[src/rtl/t_pulse_gen_pkg.sv]
// t_pulse_gen_pkg: shared state encoding and default timing constants for t_pulse_gen
package t_pulse_gen_pkg;
  typedef enum logic [1:0] {
    IDLE    = 2'd0,
    WAIT_HI = 2'd1,
    HIGH    = 2'd2,
    WAIT_LO = 2'd3
  } state_t;
  localparam int DEF_DB_CYCLES     = 4;
  localparam int DEF_CNT_W         = 8;
  localparam int DEF_REPEAT_CYCLES = 16;
endpackage

[src/rtl/sync2.sv]
// sync2: two-flop synchroniser for an asynchronous level, reset to 0
module sync2 (
  input  logic ck,
  input  logic rs,
  input  logic d,
  output logic q
);
  logic s1;
  always_ff @(posedge ck) begin
    if (rs) {q, s1} <= 2'b00;
    else    {q, s1} <= {s1, d};
  end
endmodule

[src/rtl/t_pulse_gen.sv]
// t_pulse_gen: debounced single-cycle toggle pulse from a raw button; T_PULSE_GEN_AUTO_REPEAT_EN adds hold-to-repeat
module t_pulse_gen
  import t_pulse_gen_pkg::*;
#(
  parameter int DB_CYCLES = DEF_DB_CYCLES,
  parameter int CNT_W     = DEF_CNT_W
`ifdef T_PULSE_GEN_AUTO_REPEAT_EN
  , parameter int REPEAT_CYCLES = DEF_REPEAT_CYCLES
`endif
) (
  input  logic ck,
  input  logic rs,
  input  logic btn,
  output logic t,
  output logic btn_db,
  output logic busy
);
  logic btn_s;
  state_t state;
  logic [CNT_W-1:0] cnt;
  logic last;
  sync2 u_sync (.ck(ck), .rs(rs), .d(btn), .q(btn_s));
  assign last = cnt == CNT_W'(DB_CYCLES - 1);
`ifdef T_PULSE_GEN_AUTO_REPEAT_EN
  localparam int RW = REPEAT_CYCLES > 1 ? $clog2(REPEAT_CYCLES) : 1;
  logic [RW-1:0] rep;
  logic rep_hit;
  assign rep_hit = rep == RW'(REPEAT_CYCLES - 1);
`endif
  always_ff @(posedge ck) begin
    if (rs) begin
      state  <= IDLE;
      cnt    <= '0;
      t      <= 1'b0;
      btn_db <= 1'b0;
      busy   <= 1'b0;
`ifdef T_PULSE_GEN_AUTO_REPEAT_EN
      rep    <= '0;
`endif
    end else begin
      t <= 1'b0;
      case (state)
        IDLE: if (btn_s) begin
          state <= WAIT_HI;
          cnt   <= '0;
          busy  <= 1'b1;
        end
        WAIT_HI: if (!btn_s) begin
          state <= IDLE;
          cnt   <= '0;
          busy  <= 1'b0;
        end else if (last) begin
          state  <= HIGH;
          cnt    <= '0;
          busy   <= 1'b0;
          btn_db <= 1'b1;
          t      <= 1'b1;
`ifdef T_PULSE_GEN_AUTO_REPEAT_EN
          rep    <= '0;
`endif
        end else cnt <= cnt + 1'b1;
        HIGH: begin
`ifdef T_PULSE_GEN_AUTO_REPEAT_EN
          rep <= rep_hit ? '0 : rep + 1'b1;
          t   <= rep_hit;
`endif
          if (!btn_s) begin
            state <= WAIT_LO;
            cnt   <= '0;
            busy  <= 1'b1;
          end
        end
        WAIT_LO: if (btn_s) begin
          state <= HIGH;
          cnt   <= '0;
          busy  <= 1'b0;
`ifdef T_PULSE_GEN_AUTO_REPEAT_EN
          rep   <= '0;
`endif
        end else if (last) begin
          state  <= IDLE;
          cnt    <= '0;
          busy   <= 1'b0;
          btn_db <= 1'b0;
        end else cnt <= cnt + 1'b1;
        default: state <= IDLE;
      endcase
    end
  end
endmodule
[config.mk]
export PLATFORM = ihp-sg13g2
export DESIGN_NAME = t_pulse_gen
export DESIGN_NICKNAME = d
export VERILOG_FILES = /design/src/rtl/t_pulse_gen_pkg.sv /design/src/rtl/sync2.sv /design/src/rtl/t_pulse_gen.sv
export SDC_FILE = /design/constraint.sdc
export NUM_CORES = 1
export LEC_CHECK = 0
export BUFFER_PORTS_ARGS = -buffer_cell sg13g2_buf_2
export CORE_AREA = 20 20 83 86
export DETAILED_ROUTE_END_ITERATION = 12
export DIE_AREA = 0 0 103 106
export REMOVE_ABC_BUFFERS = 1
export SLEW_MARGIN = 20
export SYNTH_ARGS = -nofsm -noshare
export SYNTH_HDL_FRONTEND = slang
export SYNTH_SLANG_ARGS = --single-unit
[constraint.sdc]
create_clock -name ck -period 1.4 [get_ports ck]
set_clock_uncertainty 0.2 [all_clocks]
set_input_delay 0.14 -clock ck [delete_from_list [all_inputs] [get_ports ck]]
set_output_delay 0.14 -clock ck [all_outputs]
set_load 0.02 [all_outputs]
-- Yosys cells after proc, flatten, opt, wreduce, memory -nomap -nowiden
Cells that the tools add are included.
- register bits: 15
- input port bits: 3
- output and inout port bits: 3
- logic and storage cells: 53
- add/subtract/negate cells: 1
- equality and inequality tests: 12
- multiplexer cells: 25
- bitwise operators: 2
- reduce and logical (&&, ||, !) cells: 6
- operator list (operator ; number):
    8-bit two-way mux ; 5
    8-bit case mux with 4 select lines ; 1
    2-bit two-way mux ; 6
    1-bit two-way mux ; 10
    8-bit by 1-bit adder with 8-bit output, second input constant ; 1
    8-bit by 2-bit == test with 1-bit output, second input constant ; 1
    2-bit != test, second input constant ; 4
    2-bit case mux with 4 select lines ; 1
    5-bit AND reduction ; 1
    2-bit == test, second input constant ; 2
    2-bit by 1-bit != test with 1-bit output, second input constant ; 2
    1-bit case mux with 4 select lines ; 1
    4-bit AND reduction ; 1
    3-bit by 2-bit != test with 1-bit output, second input constant ; 1
    3-bit != test, second input constant ; 1
    3-bit OR reduction ; 1
    2-bit by 1-bit == test with 1-bit output, second input constant ; 1
    2-bit logical NOT ; 1
    1-bit NOT ; 2
    1-bit case mux with 2 select lines ; 1
    2-bit AND reduction ; 1
    2-bit nonzero test ; 1

-- Depth between registers and ports, before layout
Gate-level depths: netlist (run 1).
- depth after elaboration: 4
- gate-level depth with buffers: 4
- mapped depth without buffers: 4

-- Hierarchy
A second synthesis (run 1) with hierarchy kept.
- cell total of the unflattened synthesis: 81
- area, all modules: 1393.3 sq um
- by module, submodules not included (module ; instances ; cells each ; area each (sq um) ; seq. area each (sq um)):
    t_pulse_gen ; 1 ; 76 ; 1270.0 ; 636.9
    sync2 ; 1 ; 5 ; 123.4 ; 98.0

-- Least setup slack after synthesis (run 1)
OpenSTA, ideal clock, no wires.
- kind: flip-flop to flip-flop
- from: register cnt[3]
- to: register btn_db
- setup time: 0.119 ns
- arrival: 0.775 ns
- data required time: 1.081 ns
- path slack: 0.306 ns
- cell stages (with the launch flop): 5
- buffers on the path: 0
- period minus slack after synthesis: 1.094 ns
- cells stage by stage: dfrbpq_1 > or4_1 > nor3_2 > nand4_1 > a21o_1
- longest elaborated chain between the ends: 3
- elaborated cells between the ends (all ways): 4
- classes of those cells: 3 x eq/ne; 1 x reduce/logical
- RTL lines (what ; RTL line ; RTL):
    from (decl) ; t_pulse_gen.sv:20 ; logic [CNT_W-1:0] cnt;
    from (signal assigned) ; t_pulse_gen.sv:61 ; end else cnt <= cnt + 1'b1;
    from (signal assigned) ; t_pulse_gen.sv:85 ; end else cnt <= cnt + 1'b1;
    8-bit by 2-bit == test with 1-bit output * ; t_pulse_gen.sv:23 ; assign last = cnt == CNT_W'(DB_CYCLES - 1);
    2-bit != test (no line) ; -- ;
    5-bit AND reduction (no line) * ; -- ;
    to (signal assigned) ; t_pulse_gen.sv:35 ; btn_db <= 1'b0;
    to (signal assigned) ; t_pulse_gen.sv:56 ; btn_db <= 1'b1;
    to (signal assigned) ; t_pulse_gen.sv:84 ; btn_db <= 1'b0;
    to (decl) ; t_pulse_gen.sv:15 ; output logic btn_db,
Every way passes the cells marked *; elsewhere a longest branch is shown, timed or not.
A chain may end at the register's enable or synchronous reset.

-- Worst setup path in the final report (run 1)
- from: register cnt[0]
- to: register cnt[5]
- longest elaborated chain between the ends: 4
- elaborated cells between the ends (all ways): 6
- classes of those cells: 1 x add/sub; 1 x eq/ne; 4 x mux
- RTL lines (what ; RTL line ; RTL):
    8-bit by 1-bit adder with 8-bit output or 8-bit by 2-bit == test with 1-bit output (tied branches) ; t_pulse_gen.sv:61, t_pulse_gen.sv:85, t_pulse_gen.sv:23 ;
    8-bit two-way mux * ; t_pulse_gen.sv:52, t_pulse_gen.sv:80 ;
    8-bit two-way mux, on equally long branches ; t_pulse_gen.sv:73, t_pulse_gen.sv:48 ;
    8-bit case mux with 4 select lines * ; t_pulse_gen.sv:42 ; case (state)
Marked as above.

==> run_results.csv, run 1 <==
group,metric,value,unit
global_route,grt_antenna_before_repair,0,
sta,final_hold_viol_count,0,
die,core-area,0.00377,mm^2
outcome,outcome,"completed",
cells_and_area,seq_area,735,um^2
clocking,clockBufferDepth,2,
detailed_routing,antenna_left,0,
clocking,ctsResizeCount,0,
cells_and_area,layout-drive-gt1-share,12.3,%
cells_and_area,num_antenna_cells,0,
power,p_clk_share,21.4,%
power,power.leakage,140,nW
logic_synthesis,ys_seq_area_share,55.0,%
critical_path,crit_type,"reg2reg",
global_route,grt_usage,2.92,%
min_path,min_path_type,"reg2reg",
logic_synthesis,yosys_warnings,1,
global_route,gr-total-overflow,0,
logic_synthesis,syn_inst,75,
critical_path,cp_max_fo,7,
critical_path,cp-start-kind,"register",
detailed_routing,drt-initial-drc-count,72,
logic_synthesis,ys_ff_latch,15,
global_route,grt_pass1_wl,3.27,mm
logic_synthesis,synthesis.area,0.00134,mm^2
die,die_w,103,um
sta,fin_crit_sh,86.5,%
cells_and_area,nNetsFinal,110,
die,io_pins,6,
placed_design,globalplace.congestion,0.462,
logic_synthesis,yosysUniqueCellTypes,23,
global_route,grt_start_max_net_pins,8,
clocking,cts_sinks,15,
die,num_rows,16,
power,p_sw,115,uW
power,comb_power_share,3.9,%
detailed_routing,drt-total-wl,1.91,mm
die,nWellTaps,0,
critical_path,end_kind,"register",
cells_and_area,final_core_util,42.3,%
power,finalPower,783,uW
clocking,cts_tree,"done",
critical_path,reg2reg_slack,0.19,ns
clocking,cts_root_buf,"buf_2",
die,fp.dieH,106,um
detailed_routing,route.metal3.wl,704,um
sta,rsz0062_at_grt,"no",
sta,setup_viol,0,
clocking,insertion_delay,0.18,ns
detailed_routing,num_vias,560,
die,start_util,35.4,%
power,seqPwrFrac,74.7,%
cells_and_area,num-fill-cells,236,
clocking,cts_max_level,2,
sta,max_freq,826,MHz
power,switching_share,14.6,%
cells_and_area,multi_input_area,559,um^2
clocking,cts_buffers,5,
detailed_routing,wl_metal2,1.19,mm
power,power_density,491,mW/mm^2
detailed_routing,wl_metal4,24,um
sta,slew_violations,0,
logic_synthesis,synth.avg_cell_area,17.8,um^2
critical_path,cp.required,1.27,ns
clocking,cts.clk_slew.worst_paths,0.05,ns
sta,tightest_slew,0.221,ns
logic_synthesis,synth_flop_cell,"dfrbpq_1",
critical_path,cp.arrival,1.08,ns
detailed_routing,vias_per_cell,5.28,
sta,min_period,1.21,ns
placed_design,dp_hpwl,1.41,mm
cells_and_area,area_delta_synth_final,19.4,%
detailed_routing,drcViolationCount,0,
sta,drv_fanout,0,
sta,relSlewSlack,91.2,%
run,cap_viol_max_count,0,
sta,fin_tns_setup,0,ns
power,vdd.ir_drop.worst,2.60,mV
detailed_routing,wl_per_cell,18.1,um
global_route,grt_pass1_vias,579,
die,die_area,0.0109,mm^2
detailed_routing,dr.pass1.iters,4,
power,internal_power,669,uW
placed_design,port_buffers,5,
sta,hold_slack,0.0606,ns
[metal layers]
metal / up-vias / part of all wire [%] / track usage [%]
Metal4: 0 / 1.3 / 0
Metal2: 233 / 62 / 8.64
Metal5: - / 0 / 0
Metal1: 315 / - / -
Metal3: 12 / 37 / 3.79
[placed cells by master, fill, tap and decap left out, drive strengths merged, types with 3 or more instances in the layout]
master,instances
dfrbpq,15
tiehi,15
buf,15
nor3,7
inv,6
xnor2,6
a21oi,5
and2,5
nor2b,5
nor2,5
o21ai,4
nand4,3
nand2,3
[synth_stat cells (all sizes together), types with 3 or more instances]
cell type | count | area share [%]
and2 | 5 | 3.4
o21ai | 4 | 2.7
nor2b | 5 | 3.4
nand4 | 3 | 2.4
inv | 5 | 2.0
dfrbpq | 15 | 55
xnor2 | 6 | 6.5
a21oi | 5 | 3.4
nor3 | 7 | 5.3
nand2 | 3 | 1.6
nor2 | 5 | 3.0
[final timing paths]
path / startpoint / to / cells after the start
setup / recovery: cnt[0] / cnt[5] / 4
hold / removal: u_sync.s1 / u_sync.q / 1
setup reg to reg: cnt[0] / cnt[5] / 4
hold reg to reg: u_sync.s1 / u_sync.q / 1
[metrics by stage]
| stage | area (um^2) | setup slack (ns) | std cells |
|---|---|---|---|
| after floorplan | 1430 | 0.306 | 88 |
| after global placement | 1490 | 0.167 | 95 |
| after detailed placement | 1490 | 0.137 | 95 |
| after CTS | 1570 | 0.116 | 103 |
| after global routing | 1590 | 0.0454 | 106 |
| final | 1590 | 0.189 | 106 |
[state kept, by name, summed over array words and instances, names as in the netlist]
| name | flops |
|---|---|
| u_sync.q | 1 |
| u_sync.s1 | 1 |
| btn_db | 1 |
| t | 1 |
| cnt | 8 |
| state | 2 |
| busy | 1 |
[what timing repair did]
item	CTS	global route
hold buffers	2	0
endpoints found under the hold margin	6	0
setup buffers	0	3
setup endpoints to repair	0	1
[power by group through the flow]
stage | Clock, mW | Combinational (mW) | Sequential, mW
after global placement | 0 | 0.0247 | 0.594
after floorplan | 0 | 0.0155 | 0.594
after CTS | 0.174 | 0.0286 | 0.585
after detailed placement | 0 | 0.0251 | 0.593
after global routing | 0.192 | 0.0344 | 0.584
final | 0.168 | 0.0304 | 0.585
[worst max-delay path: stages (launching register included)]
cell      delay (ns)
dfrbpq_1        0.25
nand4_1         0.25
nor3_1          0.17
xor2_1          0.14
and2_1          0.10
[cell families (layout without fill, tap and decap cells)]
family / count (synthesis) / after routing / synth area share (%)
compound gates: 11 / 11 / 7.88
buf+inv: 6 / 23 / 2.58
flops: 15 / 15 / 55.0
other cells: 1 / 15 / 0.543
simple gates: 34 / 34 / 25.3
xor+xnor: 8 / 8 / 8.70
[final cells by class]
type,instances,area share [%]
multi-input combinational,53,35.0
timing repair buffer,12,7.17
clock inverter,1,0.341
inverter,5,1.71
sequential,15,46.1
tie,15,6.83
clock buffer,5,2.84
(Power assumes the default switching activity.)
==> run 2, diff against run 1 <==
- ABC_AREA: not set -> 1
==> run 2 against run 1 <==
Against the previous run: clock-buffer cell count unchanged; sequential power about the same; setup slack got worse by 0.032 ns; cell count increased by 4.7%; register-to-register slack got worse by 0.03 ns; largest cell class unchanged.
==> run_results.csv, run 2 <==
group,metric,value,unit
clocking,ctsResizeCount,0,
critical_path,critPathLaunch,"state[1]",
critical_path,reg2reg_from,"state[1]",
cells_and_area,largestRegisters,"cnt: 8 flops, state: 2 flops",
detailed_routing,dr.pass1.iters,4,
sta,fin_crit_sh,88.8,%
logic_synthesis,synth.avg_cell_area,15.8,um^2
sta,hold_slack,0.0654,ns
min_path,worstHoldStart,"u_sync.s1",
sta,setup_viol,0,
clocking,insertion_delay,0.18,ns
sta,fin_tns_setup,0,ns
critical_path,cp.required,1.26,ns
global_route,grt_start_max_net_pins,7,
global_route,grt_pass1_wl,3.19,mm
critical_path,cp.arrival,1.10,ns
clocking,cts_max_level,2,
power,power_density,502,mW/mm^2
logic_synthesis,yosysTopAreaCell,"dfrbpq_1",
detailed_routing,drt-total-wl,1.76,mm
critical_path,cp_max_fo,6,
critical_path,cp-start-kind,"register",
die,num_rows,16,
cells_and_area,nNetsFinal,115,
power,vdd.ir_drop.worst,3.18,mV
detailed_routing,drt-initial-drc-count,17,
run,cap_viol_max_count,0,
die,core-area,0.00377,mm^2
logic_synthesis,yosysUniqueCellTypes,20,
cells_and_area,final_core_util,41.1,%
critical_path,cp_common_cell,"inv_2",
cells_and_area,top_register,"cnt",
clocking,cts_buffers,5,
critical_path,crit_type,"reg2reg",
placed_design,pre_cts_slack,0.160,ns
logic_synthesis,yosys.area.top_type_share,56.0,%
cells_and_area,num_antenna_cells,0,
placed_design,globalplace.congestion,0.490,
placed_design,dp_cells,103,
die,nWellTaps,0,
logic_synthesis,yosys-top-cells-count,"dfrbpq_1 (15), nor2_1 (13), inv_1 (10)",
placed_design,port_buffers,5,
die,io_pins,6,
cells_and_area,most-common-layout-cells,"dfrbpq_1 (15), tiehi (15), nor2_1 (13)",
clocking,cts.clk_slew.worst_paths,0.05,ns
critical_path,cp_slowest_cell,"xnor2_1",
cells_and_area,layout-drive-gt1-share,17.1,%
critical_path,end_kind,"register",
clocking,cts_root_buf,"buf_2",
cells_and_area,area_delta_synth_final,18.1,%
detailed_routing,drcViolationCount,0,
sta,tightest_slew,0.307,ns
logic_synthesis,yosys_warnings,1,
detailed_routing,vias_per_cell,5.03,
die,fp.dieH,106,um
logic_synthesis,syn_inst,83,
clocking,cts_sinks,15,
sta,relSlewSlack,87.8,%
placed_design,dp_hpwl,1.39,mm
clocking,clockBufferDepth,2,
sta,min_period,1.24,ns
clocking,cts_tree,"done",
sta,rsz0062_at_grt,"no",
logic_synthesis,yosys-top-cells-area,"dfrbpq_1 (56%), nor2_1 (7.2%), nand2_1 (5.0%)",
logic_synthesis,synthesis.area,0.00131,mm^2
detailed_routing,num_vias,558,
critical_path,crit_chain,"xnor2_1, nor2_2, inv_2, a21oi_2, inv_2, nor3_2",
cells_and_area,finalNonFillerCells,111,
logic_synthesis,synth_flop_cell,"dfrbpq_1",
die,die_w,103,um
cells_and_area,largest_reg_flops,8,
logic_synthesis,ys_ff_latch,15,
sta,slew_violations,0,
global_route,grt_pass1_vias,594,
logic_synthesis,synth.most_common_cell,"dfrbpq_1",
power,power.leakage,141,nW
cells_and_area,num-fill-cells,251,
global_route,grt_usage,2.80,%
sta,final_hold_viol_count,0,
die,die_area,0.0109,mm^2
detailed_routing,wl_per_cell,15.8,um
logic_synthesis,ys_seq_area_share,56.0,%
sta,setup_slack,0.157,ns
global_route,gr-total-overflow,0,
sta,drv_fanout,0,
critical_path,slowest_delay,0.23,ns
global_route,grt_antenna_before_repair,0,
detailed_routing,antenna_left,0,
outcome,outcome,"completed",
die,start_util,34.8,%
sta,max_freq,804,MHz
critical_path,reg2reg_slack,0.16,ns
min_path,min_path_type,"reg2reg",
[run 2: cell types whose count changed after synthesis, sizes merged, moves of 2 or more]
cell,delta
nand4,-2
xor2,-2
nand3b,-2
nor2,+9
inv,+8
nand3,+5
and2,-5
nor4,-2
xnor2,-5
nand2,+7
[run 2: power breakdown]
group / switching [mW] / internal [mW]
Combinational: 0.0170 / 0.0105
Sequential: 0.00146 / 0.583
Clock: 0.0934 / 0.0725
[run 2: kinds of logic (layout without fill, tap and decap cells)]
logic type	Yosys count	after routing	synth area share (%)
and+or+nand+nor	44	44	29.7
DFF	15	15	56.0
buffers and inverters	13	27	5.81
AOI/OAI and AO/OA	9	9	6.77
other	1	15	0.553
xor gates and xnor gates	1	1	1.11
[run 2: what timing repair did]
| action | in CTS | in global routing |
|---|---|---|
| setup endpoints to repair | 0 | 0 |
| hold buffers | 2 | 0 |
| setup buffers | 0 | 0 |
| endpoints found under the hold margin | 5 | 0 |
[run 2: final timing paths]
path | endpoint | depth (start not counted)
setup reg to reg | cnt[5] | 6
setup / recovery | cnt[5] | 6
hold / removal | u_sync.q | 1
hold reg to reg | u_sync.q | 1
[run 2: through the flow]
step	total power, mW	instance area (um^2)
6_report	0.778	1550
5_1_grt	0.811	1550
4_1_cts	0.786	1550
3_5_place_dp	0.616	1470
3_3_place_gp	0.616	1470
2_1_floorplan	0.608	1410
[run 2: area by class of cell]
type,count,area [um^2],share of cell area (%)
clock buffers,5,45.4,2.93
flip-flops and latches,15,735,47.4
inverters,13,76.2,4.92
repair buffers,8,85.3,5.50
tie cells,15,109,7.03
multi-input cells,54,494,31.9
clock inverters,1,5.44,0.351
[run 2: per-layer routing]
metal	routed length, um	GRT usage (%)
Metal5	0	0
Metal2	1010	8.00
Metal4	34	0
Metal3	714	3.85
[run 2: critical path: cells and delay by family (launching register included)]
kind                   cells  cell delay, ns
buffers and inverters      2            0.11
AO/OA/AOI/OAI              1            0.12
AND/OR/NAND/NOR            2            0.26
XOR/XNOR                   1            0.23
flip-flops                 1            0.20
==> run 3, diff against run 2 <==
--- a/config.mk
+++ b/config.mk
@@ -15,3 +15,4 @@
 export SYNTH_ARGS = -nofsm -noshare
 export SYNTH_HDL_FRONTEND = slang
+export SYNTH_HIERARCHICAL = 1
 export SYNTH_SLANG_ARGS = --single-unit
==> constraint.sdc (replaced) <==
create_clock -name ck -period 1.4 [get_ports ck]
set_clock_uncertainty 0.2 [all_clocks]
set_input_delay 0.14 -clock ck [delete_from_list [all_inputs] [get_ports ck]]
set_output_delay 0.14 -clock ck [all_outputs]
set_load 0.005 [all_outputs]
==> run 3 against run 2 <==
Against the previous run: cell count grew 4.5%; utilization grew 1.7 points; clock power is essentially flat; register-to-register slack gained 0.04 ns; worst hold slack lost 0.0070 ns.
==> run_results.csv, run 3 <==
group,metric,value,unit
critical_path,cp-start-kind,"register",
logic_synthesis,syn_inst,86,
power,p_clk_share,21.1,%
sta,max_freq,831,MHz
clocking,cts_max_level,2,
placed_design,dpl_cell_area,0.00152,mm^2
logic_synthesis,synthesis.area,0.00135,mm^2
sta,min_period,1.20,ns
clocking,clockBufferDepth,2,
cells_and_area,num-fill-cells,247,
min_path,worstHoldStart,"u_sync/s1",
critical_path,reg2reg_from,"u_sync/q",
placed_design,port_buffers,5,
logic_synthesis,yosysUniqueCellTypes,20,
die,nWellTaps,0,
detailed_routing,num_vias,591,
cells_and_area,area_delta_synth_final,19.3,%
clocking,cts_tree,"done",
logic_synthesis,ys_seq_area_share,54.3,%
sta,fin_crit_sh,85.9,%
die,start_util,35.9,%
logic_synthesis,synth.most_common_cell,"dfrbpq_1",
detailed_routing,wl_per_cell,16.6,um
cells_and_area,largestRegisters,"cnt: 8 flops, state: 2 flops",
sta,setup_viol,0,
detailed_routing,drt-total-wl,1.93,mm
sta,tightest_slew,0.155,ns
logic_synthesis,yosys.area.top_type_share,54.3,%
logic_synthesis,yosys-top-cells-area,"dfrbpq_1 (54%), nand2_1 (6.4%), nor2_1 (4.3%)",
critical_path,end_kind,"register",
detailed_routing,drt-initial-drc-count,20,
critical_path,cp.arrival,1.06,ns
power,switching_share,14.2,%
detailed_routing,antenna_left,0,
power,p_sw,110,uW
sta,final_hold_viol_count,0,
cells_and_area,largest_reg_flops,8,
logic_synthesis,yosysTopAreaCell,"dfrbpq_1",
cells_and_area,top_register,"cnt",
min_path,min_to,"u_sync/q",
power,power_density,481,mW/mm^2
critical_path,r2r_end,"cnt[2]",
clocking,insertion_delay,0.18,ns
clocking,cts_root_buf,"buf_2",
cells_and_area,final_core_util,42.8,%
sta,drv_fanout,0,
logic_synthesis,yosys-top-cells-count,"dfrbpq_1 (15), nand2_1 (12), inv_1 (8), nor2_1 (8), nand3_1 (6)",
die,fp.dieH,106,um
placed_design,dp_hpwl,1.44,mm
cells_and_area,num_antenna_cells,0,
power,internal_power,667,uW
detailed_routing,dr.pass1.iters,4,
detailed_routing,drcViolationCount,0,
clocking,cts_setup_buffers,0,
cells_and_area,nNetsFinal,120,
min_path,min_path_type,"reg2reg",
power,finalPower,777,uW
cells_and_area,layout-drive-gt1-share,17.2,%
logic_synthesis,yosys_warnings,4,
critical_path,crit_type,"reg2reg",
critical_path,reg2reg_depth,6,
clocking,cts_sinks,15,
sta,rsz0062_at_grt,"no",
critical_path,cp_max_fo,8,
global_route,grt_usage,2.90,%
sta,fin_tns_setup,0,ns
global_route,grt_pass1_vias,575,
global_route,grt_start_max_net_pins,9,
cells_and_area,final_cell_area,0.00161,mm^2
logic_synthesis,ys_ff_latch,15,
outcome,outcome,"completed",
die,die_w,103,um
logic_synthesis,synth_flop_cell,"dfrbpq_1",
cells_and_area,most-common-layout-cells,"dfrbpq_1 (15), tiehi (15), nand2_1 (12)",
die,io_pins,6,
detailed_routing,vias_per_cell,5.09,
global_route,gr-total-overflow,0,
critical_path,reg2reg_slack,0.20,ns
power,seqPwrFrac,75.3,%
sta,slew_violations,0,
global_route,grt_antenna_before_repair,0,
die,die_area,0.0109,mm^2
run,cap_viol_max_count,0,
clocking,cts.clk_slew.worst_paths,0.05,ns
min_path,min_path_cells,2,
global_route,grt_pass1_wl,3.26,mm
sta,hold_slack,0.0585,ns
power,power.leakage,136,nW
power,vdd.ir_drop.worst,2.53,mV
placed_design,globalplace.congestion,0.478,
die,num_rows,16,
power,comb_power_share,3.6,%
sta,relSlewSlack,93.8,%
clocking,cts_buffers,5,
logic_synthesis,synth.avg_cell_area,15.7,um^2
critical_path,cp.required,1.25,ns
die,core-area,0.00377,mm^2
==> run 3: cell count changes in the layout (fill, tap and decap cells not counted), sizes merged, moves of 2 or more <==
cell | before | now
inv | 14 | 12
nor2b | 5 | 3
a221oi | 0 | 2
nand2 | 10 | 13
buf | 11 | 13
nor3 | 7 | 4
==> run 3: power groups by stage <==
stage	Clock, mW	Sequential (mW)	Combinational, mW
floorplan	0	0.593	0.0146
global placement	0	0.593	0.0226
detailed placement	0	0.593	0.0229
CTS	0.175	0.584	0.0278
global route	0.198	0.584	0.0318
finish	0.164	0.585	0.0280
==> run 3: timing repair <==
action / 4_1_cts / 5_1_grt
endpoints found under the hold margin: 6 / 0
hold buffers: 3 / 0
resized for setup: 0 / 0
==> run 3: area by class of cell <==
cell class | instances | area (um^2) | share of cell area, %
Tie cell | 15 | 109 | 6.74
Sequential cell | 15 | 735 | 45.5
Clock inverter | 1 | 5.44 | 0.337
Multi-Input combinational cell | 58 | 539 | 33.4
Timing Repair Buffer | 11 | 116 | 7.19
Clock buffer | 5 | 45.4 | 2.81
Inverter | 11 | 65.3 | 4.04
==> run 3: worst max path at each step <==
stage | depth (start not counted) | slack, ns | end | startpoint
6_report | 6 | 0.20 | cnt[2] | u_sync/q
4_1_cts | 6 | 0.18 | cnt[2] | u_sync/q
3_3_place_gp | 6 | 0.20 | cnt[2] | u_sync/q
2_1_floorplan | 6 | 0.35 | cnt[7] | cnt[2]
3_5_place_dp | 6 | 0.20 | cnt[2] | u_sync/q
5_1_grt | 6 | 0.06 | cnt[2] | u_sync/q
==> run 3: metal layers <==
layer / vias to the layer above / GRT usage [%] / wire length [um]
Metal1: 343 / - / -
Metal2: 237 / 7.59 / 1050
Metal5: - / 0 / 0
Metal4: 0 / 0 / 52
Metal3: 11 / 4.48 / 823
==> run 3: cells by family after synthesis <==
group,share of synthesized area [%]
buffers and inverters,4.83
flip-flops,54.3
XOR/XNOR,1.07
AO/OA/AOI/OAI,10.5
other,1.07
AND/OR/NAND/NOR,28.3
==> run 3: through the flow <==
step / setup WS, ns / std cells
floorplan: 0.353 / 99
global placement: 0.202 / 107
detailed placement: 0.203 / 107
CTS: 0.182 / 116
global route: 0.0640 / 116
finish: 0.197 / 116
==> run 3: worst max-delay path, stage by stage, from the launching register on <==
cell	delay, ns
dfrbpq_1	0.21
xnor2_1	0.14
nor2_2	0.07
buf_1	0.16
nor2b_1	0.16
a22oi_1	0.07
nor2_1	0.07
